**src/rtl/counter_pkg.sv**
```systemverilog
`default_nettype none
// ============================================================================
// Module      : counter_pkg
// Description : Shared definitions for the modulo-N counter family.
//               - DIR_UP / DIR_DOWN direction encodings for the 'up' input
//               - mod_max()   : largest count value for a given modulus
//               - params_ok() : parameter legality test used at elaboration
// Revision    : 1.0  initial release
// ============================================================================
package counter_pkg;

    localparam logic DIR_UP   = 1'b1;
    localparam logic DIR_DOWN = 1'b0;

    // Highest value a modulo-'modulus' counter reaches before wrapping.
    function automatic int mod_max(input int modulus);
        return modulus - 1;
    endfunction

    // Legal configurations: WIDTH >= 1 and 2 <= MODULUS <= 2**WIDTH.
    // The 2**WIDTH bound is only evaluated where it fits in a 64-bit value;
    // wider counters always accommodate any int-sized modulus.
    function automatic bit params_ok(input int width, input int modulus);
        longint v_span;
        if (width < 1) begin
            return 1'b0;
        end
        if (modulus < 2) begin
            return 1'b0;
        end
        if (width < 62) begin
            v_span = longint'(1) << width;
            if (longint'(modulus) > v_span) begin
                return 1'b0;
            end
        end
        return 1'b1;
    endfunction

endpackage : counter_pkg
`default_nettype wire

```
**src/rtl/counter_step.sv**
```systemverilog
`default_nettype none
// ============================================================================
// Module      : counter_step
// Description : Combinational next-count and terminal-count logic for an
//               up/down modulo counter. Holds no state; the caller owns the
//               register and decides when the step is applied.
// Ports       : i_q    - current count (always within 0..i_max)
//               i_up   - direction, DIR_UP counts up, DIR_DOWN counts down
//               i_max  - largest count value (modulus - 1)
//               o_next - count after one step in direction i_up
//               o_tc   - terminal count: i_q is the last value before a wrap
// Revision    : 1.0  initial release
// ============================================================================
module counter_step
    import counter_pkg::*;
#(
    parameter int WIDTH = 4
) (
    input  logic [WIDTH-1:0] i_q,
    input  logic             i_up,
    input  logic [WIDTH-1:0] i_max,
    output logic [WIDTH-1:0] o_next,
    output logic             o_tc
);

    logic w_at_max;
    logic w_at_zero;
    logic w_dir_up;

    assign w_at_max  = (i_q == i_max);
    assign w_at_zero = (i_q == '0);
    assign w_dir_up  = (i_up == DIR_UP);

    // Wrap is decided by comparison against i_max rather than by natural
    // binary overflow, so non-power-of-two moduli never leave 0..i_max.
    always_comb begin
        o_next = i_q;
        if (w_dir_up) begin
            o_next = w_at_max ? '0 : (i_q + WIDTH'(1));
        end else begin
            o_next = w_at_zero ? i_max : (i_q - WIDTH'(1));
        end
    end

    assign o_tc = w_dir_up ? w_at_max : w_at_zero;

endmodule : counter_step
`default_nettype wire

```
**src/rtl/updown_counter_nbit.sv**
```systemverilog
`default_nettype none
// ============================================================================
// Module      : updown_counter_nbit
// Description : Parametrised synchronous up/down modulo-MODULUS counter with
//               count enable, parallel load (clamped to MAX), preset-to-MAX
//               and a cascade terminal-count output.
//               Per-edge priority: clr > pre > load > en.
// Ports       : clk   - rising-edge clock
//               clr   - synchronous active-high clear, Q <= 0
//               pre   - synchronous preset, Q <= MAX
//               load  - synchronous load, Q <= min(d, MAX)
//               d     - load value
//               en    - count enable, also the cascade carry-in
//               up    - 1 counts up, 0 counts down
//               Q     - registered count
//               Q_bar - ~Q
//               tc    - terminal count (combinational, independent of en)
//               tc_en - tc & en, enable for the next cascaded stage
// Revision    : 1.0  initial release
// ============================================================================
module updown_counter_nbit
    import counter_pkg::*;
#(
    parameter int WIDTH   = 4,
    parameter int MODULUS = 16
) (
    input  logic             clk,
    input  logic             clr,
    input  logic             pre,
    input  logic             load,
    input  logic [WIDTH-1:0] d,
    input  logic             en,
    input  logic             up,
    output logic [WIDTH-1:0] Q,
    output logic [WIDTH-1:0] Q_bar,
    output logic             tc,
    output logic             tc_en
);

    localparam logic [WIDTH-1:0] C_MAX = WIDTH'(mod_max(MODULUS));

    generate
        if (!params_ok(WIDTH, MODULUS)) begin : g_param_check
            $error("updown_counter_nbit: need WIDTH >= 1 and 2 <= MODULUS <= 2**WIDTH");
        end
    endgenerate

    logic [WIDTH-1:0] r_q;
    logic [WIDTH-1:0] w_next;
    logic [WIDTH-1:0] w_load_val;
    logic             w_tc;

    counter_step #(
        .WIDTH (WIDTH)
    ) u_step (
        .i_q    (r_q),
        .i_up   (up),
        .i_max  (C_MAX),
        .o_next (w_next),
        .o_tc   (w_tc)
    );

    // Out-of-range load values saturate so the count stays within 0..MAX.
    assign w_load_val = (d > C_MAX) ? C_MAX : d;

    always_ff @(posedge clk) begin
        if (clr) begin
            r_q <= '0;
        end else if (pre) begin
            r_q <= C_MAX;
        end else if (load) begin
            r_q <= w_load_val;
        end else if (en) begin
            r_q <= w_next;
        end
    end

    assign Q     = r_q;
    assign Q_bar = ~r_q;
    assign tc    = w_tc;
    // Qualifying tc with en makes a chain of stages advance the next stage
    // exactly once per wrap of this one.
    assign tc_en = w_tc & en;

endmodule : updown_counter_nbit
`default_nettype wire

```
**config.mk**
```make
export PLATFORM = ihp-sg13g2
export DESIGN_NAME = updown_counter_nbit
export DESIGN_NICKNAME = d
export VERILOG_FILES = /design/src/rtl/counter_pkg.sv /design/src/rtl/counter_step.sv /design/src/rtl/updown_counter_nbit.sv
export SDC_FILE = /design/constraint.sdc
export NUM_CORES = 1
export LEC_CHECK = 0
export BUFFER_PORTS_ARGS = -buffer_cell sg13g2_buf_2
export CAP_MARGIN = 10
export CORE_AREA = 18 18 81 84
export CTS_CLUSTER_DIAMETER = 40
export DETAILED_ROUTE_END_ITERATION = 12
export DIE_AREA = 0 0 99 102
export GPL_ROUTABILITY_DRIVEN = 1
export HOLD_SLACK_MARGIN = 0.05
export PLACE_DENSITY = 0.33
export SYNTH_ARGS = -nofsm -noshare
export SYNTH_HDL_FRONTEND = slang
export SYNTH_SLANG_ARGS = --single-unit
```
**constraint.sdc**
```tcl
create_clock -name clk -period 1.9 [get_ports clk]
set_input_delay 0.38 -clock clk [delete_from_list [all_inputs] [get_ports clk]]
set_output_delay 0.38 -clock clk [all_outputs]
set_load 0.1 [all_outputs]
```
==> impl_results.md, run 1 <==
* Outcome: completed
* Vias in the first global route at ~370
* Crit path kind: in -> out
* Ys flop type: dfrbpq_1
* Crit share post-route at approximately four fifths
* Worst Hold Slack at between 0.3 and 0.4 ns
* Sw Ratio at about 36%
* Synthesis warning total at 1
* Setup clock skew after layout at approximately 0.001 ns
* Pins over their fanout limit at 0
* Worst setup SP type: input pin
* Layout area overhead at 41.0%
* Cells after synthesis at 46
* DP Wirelength at around 1300 um
* Post-CTS sizing at 0
* First-pass GRT wire length at 2400 um
* Least-Margin Pin Slew at 0.216 ns
* Worst Path Arrival at approximately 1.1 ns
* Post-CTS setup buffers at 0
* Compound-Gate Fraction of Synth Area at 20.0%
* Worst r2r path cells at 4
* Hold depth at 2
* Crit-path max FO at 5
* Critical-path cell list: buf_2, nand4_1, or2_1, o21ai_1, and2_2, buf_2
* Worst-skew pair later-pin latency at roughly 0.13 ns
* Setup slack at placement at between 0.3 and 0.4 ns
* Initial Util at 14.3%
* FMAX at roughly 670 MHz
* CP Data Required Time at 1.52 ns
* Comb pwr share at about 35%
* Final Wtd Congestion at roughly 0.5
* Total clock buffers created by CTS at 3
* Syn_area_per_cell at around 12 um^2
* Top reg by flops: Q
* IO Port Bufs at 19
* Biggest regs: Q x4
* Slew Limit Fails at 0
* # Taps at 0
* Die W at between 90 and 100 um
* Max reg flops at 4
* Total Die Area at a little over 10,000 um^2
* Area post-placement at 778 um^2
* Clock group share of total power at 17.9%
* Pwr Density at approximately 350 nW/um^2
* Max Root-Sink Buffers at 2
* Core area at 4010 um^2
* Post-synth top area share at around a third
* Mux cell area share after synthesis at 0%
* Post-synth cell types at 19
* Slew headroom at between 90% and 100%
* Post-Route WL at 1470 um
* Largest family of logic cells by synthesized area: simple AND/OR/NAND/NOR gates
* Synth area leaders: dfrbpq_1, xnor2_1, inv_1
* Cell area after synthesis at between 500 and 600 um^2
* Reg power frac at approximately 47%
* Total GRT Usage at ~2.3%
* Routed vias at 333
* Switching Power at between 0.0001 and 0.00015 W
* Simple-Gate Fraction of Synth Area at 20.6%
* Antenna-violating nets left at 0
* Most common cell on crit path: buf_2
* Rows at 17
* Internal at 0.000179 W
* Initial antenna violation count at 0
* Drt pass-1 iters at 3
* Cell taking the most area after synthesis: dfrbpq_1
* Die height at 102 um
* Boundary Pins at 20
* Root buf cell: buf_2
* Post-layout net count at 83
* Most common cell after layout, fill and taps aside: buf_2
* Clock-pin transition on the worst setup and hold timing paths at 0.03 ns
* Avg WL per Cell at a little over 20 um
* CP Capture Type: output pin
* GR Overflow Total at 0
* Hold Crit Class: in -> reg
* Final worst slack at 0.399 ns
* Register area share after synthesis at 34.3%
* H-tree levels at 1
* Hold_buf cts at 0
* CTS tree: done
* Most frequent cells in the layout: buf_2, inv_1, o21ai_1
* Antenna Cells at 0
* Clock sink total at 4
* Worst vdd ir at approximately 1800 uV
* # DRC at 0
* RSZ-0062 raised after global routing: no
* Slowest stage delay, CP at ~0.21 ns
* Lkg Pwr at around 200 nW
* Slowest stage cell, crit path: buf_2
* Detailed Route Iter0 Violations at 6
* Hold Vio Cnt, Final at 0
* Xor/xnor share of the synthesized area at between 10% and 20%
* Final setup violation count at 0
* Minimum clock period at approximately 1.5 ns
* Vias per std cell at around 4.7
* Share of cells above drive strength 1 at roughly two fifths
* Max-Cap Viols at 0
* Final Instance Area at about 810 um^2
* Flops & latches, synth at 4
* Largest net degree at the start of global routing at 9
* Final core utilization at between 20 and 25%
routing by layer:
| metal | vias up | track usage (%) | routed length [um] |
|---|---|---|---|
| Metal5 | - | 0 | 0 |
| Metal4 | 0 | 0 | 8 |
| Metal3 | 2 | 3.27 | 564 |
| Metal2 | 133 | 6.21 | 893 |
| Metal1 | 198 | - | - |
power by group through the flow:
stage / Clock [W] / Combinational (W) / Sequential [W]
after floorplan: 0 / 0.0000541 / 0.000153
after global placement: 0 / 0.000102 / 0.000133
after detailed placement: 0 / 0.000101 / 0.000133
after CTS: 0.0000526 / 0.000101 / 0.000132
after global routing: 0.0000573 / 0.000107 / 0.000133
final: 0.0000505 / 0.0000997 / 0.000132
Yosys cell counts, types with 2 or more instances:
| cell | n |
|---|---|
| inv_1 | 10 |
| nor2_1 | 3 |
| dfrbpq_1 | 4 |
| a21oi_1 | 4 |
| nor3_1 | 2 |
| a22oi_1 | 3 |
| o21ai_1 | 5 |
| xnor2_1 | 4 |
final timing paths:
kind / startpoint / end / slack [ns]
setup / recovery: up / tc_en / 0.40
hold / removal: clr / Q[0]$_SDFFE_PP0P_ / 0.37
setup reg to reg: Q[0]$_SDFFE_PP0P_ / Q[3]$_SDFFE_PP0P_ / 1.10
hold reg to reg: Q[3]$_SDFFE_PP0P_ / Q[3]$_SDFFE_PP0P_ / 0.40
critical path, delay by kind of cell:
family | cells | cell delay, ns
AO/OA/AOI/OAI | 1 | 0.05
buffers and inverters | 2 | 0.29
AND/OR/NAND/NOR | 3 | 0.40
logic make-up after synthesis:
group,Yosys count
other cells,1
simple gates,13
buf+inv,11
flops,4
compound gates,12
xor+xnor,5
stage by stage:
step	setup TNS (ns)	instances	total power, W
floorplan	-0.282	49	0.000207
global placement	0	68	0.000235
detailed placement	0	68	0.000234
CTS	0	71	0.000286
global route	0	71	0.000298
finish	0	71	0.000282
area by class of cell:
class                   count  area (um^2)
multi-input cells          30          307
flip-flops and latches      4          203
clock buffers               3         27.2
tie cells                   4         29.0
inverters                  10         59.9
repair buffers             20          180
fillers                   319         3200
Power figures use the tool's default switching activity.
==> run 2, diff against run 1 <==
PLACE_DENSITY = 0.35   (was 0.33)
clock period = 1.3 ns   (was 1.9 ns; I/O delays follow)
==> run 2 against run 1 <==
Against the previous run:
- clock skew shrank 0.00096 ns
- flip-flop and latch count did not move
- via count increased by 0.90%
- design area rose by 4.5%
- largest power group unchanged
==> impl_results.md, run 2 (synthesis results as in run 1) <==
* Outcome: completed
* Post-CTS sizing at 0 (unchanged)
* Die W at 99 um (unchanged)
* Core area at 4010 um^2 (unchanged)
* FMAX at ~830 MHz
* Post-layout net count at 83 (unchanged)
* Boundary Pins at 20 (unchanged)
* Hold Vio Cnt, Final at 0 (unchanged)
* Initial Util at 14.3% (unchanged)
* Minimum clock period at approximately 1.2 ns
* Max reg flops at 4 (unchanged)
* Worst vdd ir at 1500 uV (-18%)
* # DRC at 0 (unchanged)
* Drt pass-1 iters at 2 (-1)
* Crit share post-route at between 90 and 100%
* Total GRT Usage at 2.29% (unchanged)
* Antenna Cells at 0 (unchanged)
* Hold depth at 2 (unchanged)
* Clock-pin transition on the worst setup and hold timing paths at 0.03 ns (about the same)
* Worst setup SP type: flop
* Largest net degree at the start of global routing at 9 (unchanged)
* Initial antenna violation count at 0 (unchanged)
* Routed vias at 336 (+0.90%)
* Most common cell after layout, fill and taps aside: buf_2
* Clock group share of total power at 18.2% (+0.3 points)
* Die height at 102 um (unchanged)
* Max Root-Sink Buffers at 2 (unchanged)
* Clock sink total at 4 (unchanged)
* RSZ-0062 raised after global routing: no
* Worst Hold Slack at 0.241 ns (-0.127 ns)
* Root buf cell: buf_2
* Worst r2r path cells at 4 (unchanged)
* Dpl cells at 68 (unchanged)
* Setup clock skew after layout at 0.0000388 ns (-0.000957 ns)
* Hold Crit Class: in -> reg
* Switching Power at 0.000152 W (+49%)
* H-tree levels at 1 (unchanged)
* IO Port Bufs at 19 (unchanged)
* Reg power frac at 45.9% (-0.8 points)
* CTS tree: done
* Fillcell total at 302 (-5.3%)
* Detailed Route Iter0 Violations at 7 (+1)
* Final worst slack at 0.0953 ns (-0.303 ns)
* Layout area overhead at 47.3%
* Least-Margin Pin Slew at 0.218 ns (+0.00157 ns)
* Pwr Density at 496 nW/um^2 (+42%)
* Fin cells at 71 (unchanged)
* CP Data Required Time at 1.04 ns (-0.48 ns)
* Post-CTS setup buffers at 0 (unchanged)
* Share of cells above drive strength 1 at 39.4% (unchanged)
* Setup slack at placement at 0.109 ns (-0.288 ns)
* Top reg by flops: Q
* Area post-placement at 815 um^2 (+4.7%)
* Antenna-violating nets left at 0 (unchanged)
* Setup TNS at 0 ns (unchanged)
* Worst-skew pair later-pin latency at 0.14 ns (about the same)
* Biggest regs: Q x4
* Vias per std cell at 4.73 (+0.90%)
* Worst Path Arrival at 0.94 ns (-0.18 ns)
* Hold_buf cts at 0 (unchanged)
* Final Wtd Congestion at 0.482 (-1.8%)
* Final setup violation count at 0 (unchanged)
* Max-Cap Viols at 0 (unchanged)
* Most frequent cells in the layout: buf_2, inv_1, o21ai_1
* Vias in the first global route at 364 (-0.82%)
* Post-Route WL at 1490 um (+1.6%)
* # Taps at 0 (unchanged)
* Sw Ratio at 36.4% (+0.16 points)
* Crit-path max FO at 8 (+3)
* Avg WL per Cell at 21.0 um (+1.6%)
* Pins over their fanout limit at 0 (unchanged)
* First-pass GRT wire length at 2300 um (-4.2%)
* Comb pwr share at 35.9% (+0.5 points)
* Slew Limit Fails at 0 (unchanged)
* Total Die Area at 10,100 um^2 (unchanged)
* Crit path kind: reg -> out
* Lkg Pwr at 200 nW (+0.89%)
* DP Wirelength at 1280 um (about the same)
* Slew headroom at 91.3% (about the same)
* GR Overflow Total at 0 (unchanged)
* Internal at 0.000265 W (+48%)
* Final Instance Area at 842 um^2 (+4.5%)
* Total clock buffers created by CTS at 3 (unchanged)
* Rows at 17 (unchanged)
* CP Capture Type: output pin
## run 2: per-stage QoR
stage          utilization, %  total power, W
2_1_floorplan               -        0.000303
3_3_place_gp             20.3        0.000346
3_5_place_dp             20.3        0.000344
4_1_cts                  21.0        0.000422
5_1_grt                  21.0        0.000442
6_report                 21.0        0.000417
## run 2: worst max-delay path, cell delays in order (launching register included)
cell and delay (ns):
dfrbpq_2 0.22, or4_1 0.22, o21ai_1 0.12, buf_2 0.25
## run 2: worst paths after layout
kind | start | to | slack, ns
worst min-delay path | clr | Q[0]$_SDFFE_PP0P_ | 0.24
worst max-delay path | Q[1]$_SDFFE_PP0P_ | tc | 0.1
worst min register to register | Q[0]$_SDFFE_PP0P_ | Q[1]$_SDFFE_PP0P_ | 0.41
worst max register to register | Q[1]$_SDFFE_PP0P_ | Q[3]$_SDFFE_PP0P_ | 0.49
## run 2: layout make-up
| type | count | area [um^2] | area share (%) |
|---|---|---|---|
| Clock buffer | 3 | 27.2 | 3.23 |
| Inverter | 10 | 59.9 | 7.11 |
| Multi-Input combinational cell | 30 | 307 | 36.4 |
| Sequential cell | 4 | 203 | 24.1 |
| Tie cell | 4 | 29.0 | 3.45 |
| Timing Repair Buffer | 20 | 216 | 25.6 |
## run 2: per-layer routing
layer | track usage, % | wire (um) | vias up
Metal5 | 0 | 0 | -
Metal4 | 0 | 0 | 0
Metal3 | 3.79 | 682 | 0
Metal2 | 5.55 | 806 | 136
Metal1 | - | - | 200
## run 2: power groups by stage
stage | Sequential [W] | Combinational (W) | Clock [W]
final | 0.000192 | 0.000150 | 0.0000759
after global routing | 0.000194 | 0.000159 | 0.0000888
after CTS | 0.000192 | 0.000151 | 0.0000789
after detailed placement | 0.000194 | 0.000151 | 0
after global placement | 0.000194 | 0.000152 | 0
after floorplan | 0.000224 | 0.0000790 | 0
==> run 3, diff against run 2 <==
PLACE_DENSITY = 0.37   (was 0.35)
==> run 3 against run 2 <==
Against the previous run:
- critical path depth increased by 1
- largest power group unchanged
- critical path type unchanged
- clock power increased by 1%
- total power increased by 0.19%
- setup slack got worse by 0.0011 ns
- register-to-register slack about the same
- global-route usage increased by 0.083 points
- clock skew increased by 0.0013 ns
- via count increased by 3.6%
- utilization unchanged
- count of clock-buffer cells in the layout unchanged
- hold slack improved by 0.0040 ns
- non-clock buffer count unchanged
==> impl_results.md, run 3 (synthesis results as in run 1) <==
* DP Wirelength at 1270 um (-0.70%)
* Biggest regs: Q x4
* IO Port Bufs at 19 (unchanged)
* Top reg by flops: Q
* Comb pwr share at 35.8% (about the same)
* Lkg Pwr at 201 nW (+0.40%)
* Worst-skew pair later-pin latency at 0.14 ns (about the same)
* Total GRT Usage at 2.38% (+0.083 points)
* Drt pass-1 iters at 4 (+2)
* Slew headroom at 91.3% (about the same)
* Crit-path max FO at 8 (unchanged)
* Rows at 17 (unchanged)
* Reg power frac at 45.8% (about the same)
* Hold Vio Cnt, Final at 0 (unchanged)
* Core area at 4010 um^2 (unchanged)
* CP Data Required Time at 1.04 ns (about the same)
* Avg WL per Cell at 21.1 um (+0.74%)
* Root buf cell: buf_2
* Outcome: completed
* H-tree levels at 1 (unchanged)
* Post-CTS setup buffers at 0 (unchanged)
* Crit share post-route at 92.8% (about the same)
* Initial antenna violation count at 0 (unchanged)
* Detailed Route Iter0 Violations at 39 (+32)
* Worst setup SP type: flop
* Vias per std cell at 4.90 (+3.6%)
* Hold Crit Class: in -> reg
* Die height at 102 um (unchanged)
* Pwr Density at 497 nW/um^2 (+0.19%)
* Max reg flops at 4 (unchanged)
* First-pass GRT wire length at 2430 um (+5.6%)
* Antenna Cells at 0 (unchanged)
* Least-Margin Pin Slew at 0.217 ns (-0.000494 ns)
* Tot Pwr at 0.000418 W (+0.19%)
* Internal at 0.000265 W (about the same)
* Post-CTS sizing at 0 (unchanged)
* Final setup violation count at 0 (unchanged)
* Largest net degree at the start of global routing at 9 (unchanged)
* Most common cell after layout, fill and taps aside: buf_2
* Routed vias at 348 (+3.6%)
* Total clock buffers created by CTS at 3 (unchanged)
* Clock sink total at 4 (unchanged)
* Total Die Area at 10,100 um^2 (unchanged)
* Share of cells above drive strength 1 at 39.4% (unchanged)
* CTS tree: done
* FMAX at 829 MHz (about the same)
* Setup clock skew after layout at 0.00138 ns (+0.00135 ns)
* Hold_buf cts at 0 (unchanged)
* # Taps at 0 (unchanged)
* Final Wtd Congestion at 0.471 (-2.4%)
* Post-Route WL at 1500 um (+0.74%)
* Pins over their fanout limit at 0 (unchanged)
* Slew Limit Fails at 0 (unchanged)
* Max Root-Sink Buffers at 2 (unchanged)
* Post-layout net count at 83 (unchanged)
* Initial Util at 14.3% (unchanged)
* Crit path kind: reg -> out
* Antenna-violating nets left at 0 (unchanged)
* Switching Power at 0.000153 W (+0.54%)
* Clock group share of total power at 18.4% (+0.2 points)
* Max-Cap Viols at 0 (unchanged)
* Clock-pin transition on the worst setup and hold timing paths at 0.03 ns (about the same)
* Layout area overhead at 47.3% (unchanged)
* Boundary Pins at 20 (unchanged)
* Worst Path Arrival at 0.95 ns (about the same)
* Dpl cells at 68 (unchanged)
* Most frequent cells in the layout: buf_2, inv_1, o21ai_1
* Worst Hold Slack at 0.245 ns (+0.00401 ns)
* # DRC at 0 (unchanged)
* Sw Ratio at 36.5% (+0.13 points)
* Vias in the first global route at 392 (+7.7%)
* Worst vdd ir at 2230 uV (+48%)
* RSZ-0062 raised after global routing: no
* Die W at 99 um (unchanged)
* CP Capture Type: output pin
* Fin cells at 71 (unchanged)
* GR Overflow Total at 0 (unchanged)
* Minimum clock period at 1.21 ns (+0.00114 ns)
[run 3: cell counts in the layout (fill, tap and decap cells not counted)]
Identical to the previous run, type by type.
[run 3: cell type report]
class                           count  area [um^2]
Clock buffer                        3         27.2
Timing Repair Buffer               20          216
Tie cell                            4         29.0
Inverter                           10         59.9
Fill cell                         300         3170
Multi-Input combinational cell     30          307
Sequential cell                     4          203
[run 3: path summary, 6_finish.rpt]
| kind | start | end | slack, ns | cells after the start |
|---|---|---|---|---|
| max | Q[1]$_SDFFE_PP0P_ | tc_en | 0.09 | 4 |
| min | clr | Q[0]$_SDFFE_PP0P_ | 0.24 | 2 |
| max reg2reg | Q[1]$_SDFFE_PP0P_ | Q[3]$_SDFFE_PP0P_ | 0.49 | 4 |
| min reg2reg | Q[0]$_SDFFE_PP0P_ | Q[1]$_SDFFE_PP0P_ | 0.40 | 2 |
[run 3: routing by layer]
| metal | GRT usage (%) | up-vias | wire, um |
|---|---|---|---|
| Metal3 | 3.90 | 0 | 720 |
| Metal5 | 0 | - | 0 |
| Metal1 | - | 199 | - |
| Metal4 | 0 | 0 | 0 |
| Metal2 | 5.78 | 149 | 780 |
[run 3: critical path, stage by stage, from the launching register on]
cell,delay [ns]
dfrbpq_2,0.22
or4_1,0.22
o21ai_1,0.12
and2_2,0.15
buf_16,0.09
[run 3: per-stage QoR]
stage               instance area [um^2]  setup slack [ns]  setup TNS [ns]  utilization [%]
floorplan                            608            -0.756           -1.06                -
global placement                     815             0.116               0             20.3
detailed placement                   815             0.113               0             20.3
CTS                                  842            0.0792               0             21.0
global route                         842           0.00592               0             21.0
finish                               842            0.0942               0             21.0
[run 3: power by group through the flow]
stage                     combinational (W)  sequential (W)   clock, W
final                              0.000150        0.000192  0.0000770
after global routing               0.000160        0.000193  0.0000905
after CTS                          0.000152        0.000192  0.0000801
after detailed placement           0.000151        0.000193          0
after global placement             0.000152        0.000194          0
after floorplan                   0.0000790        0.000224          0
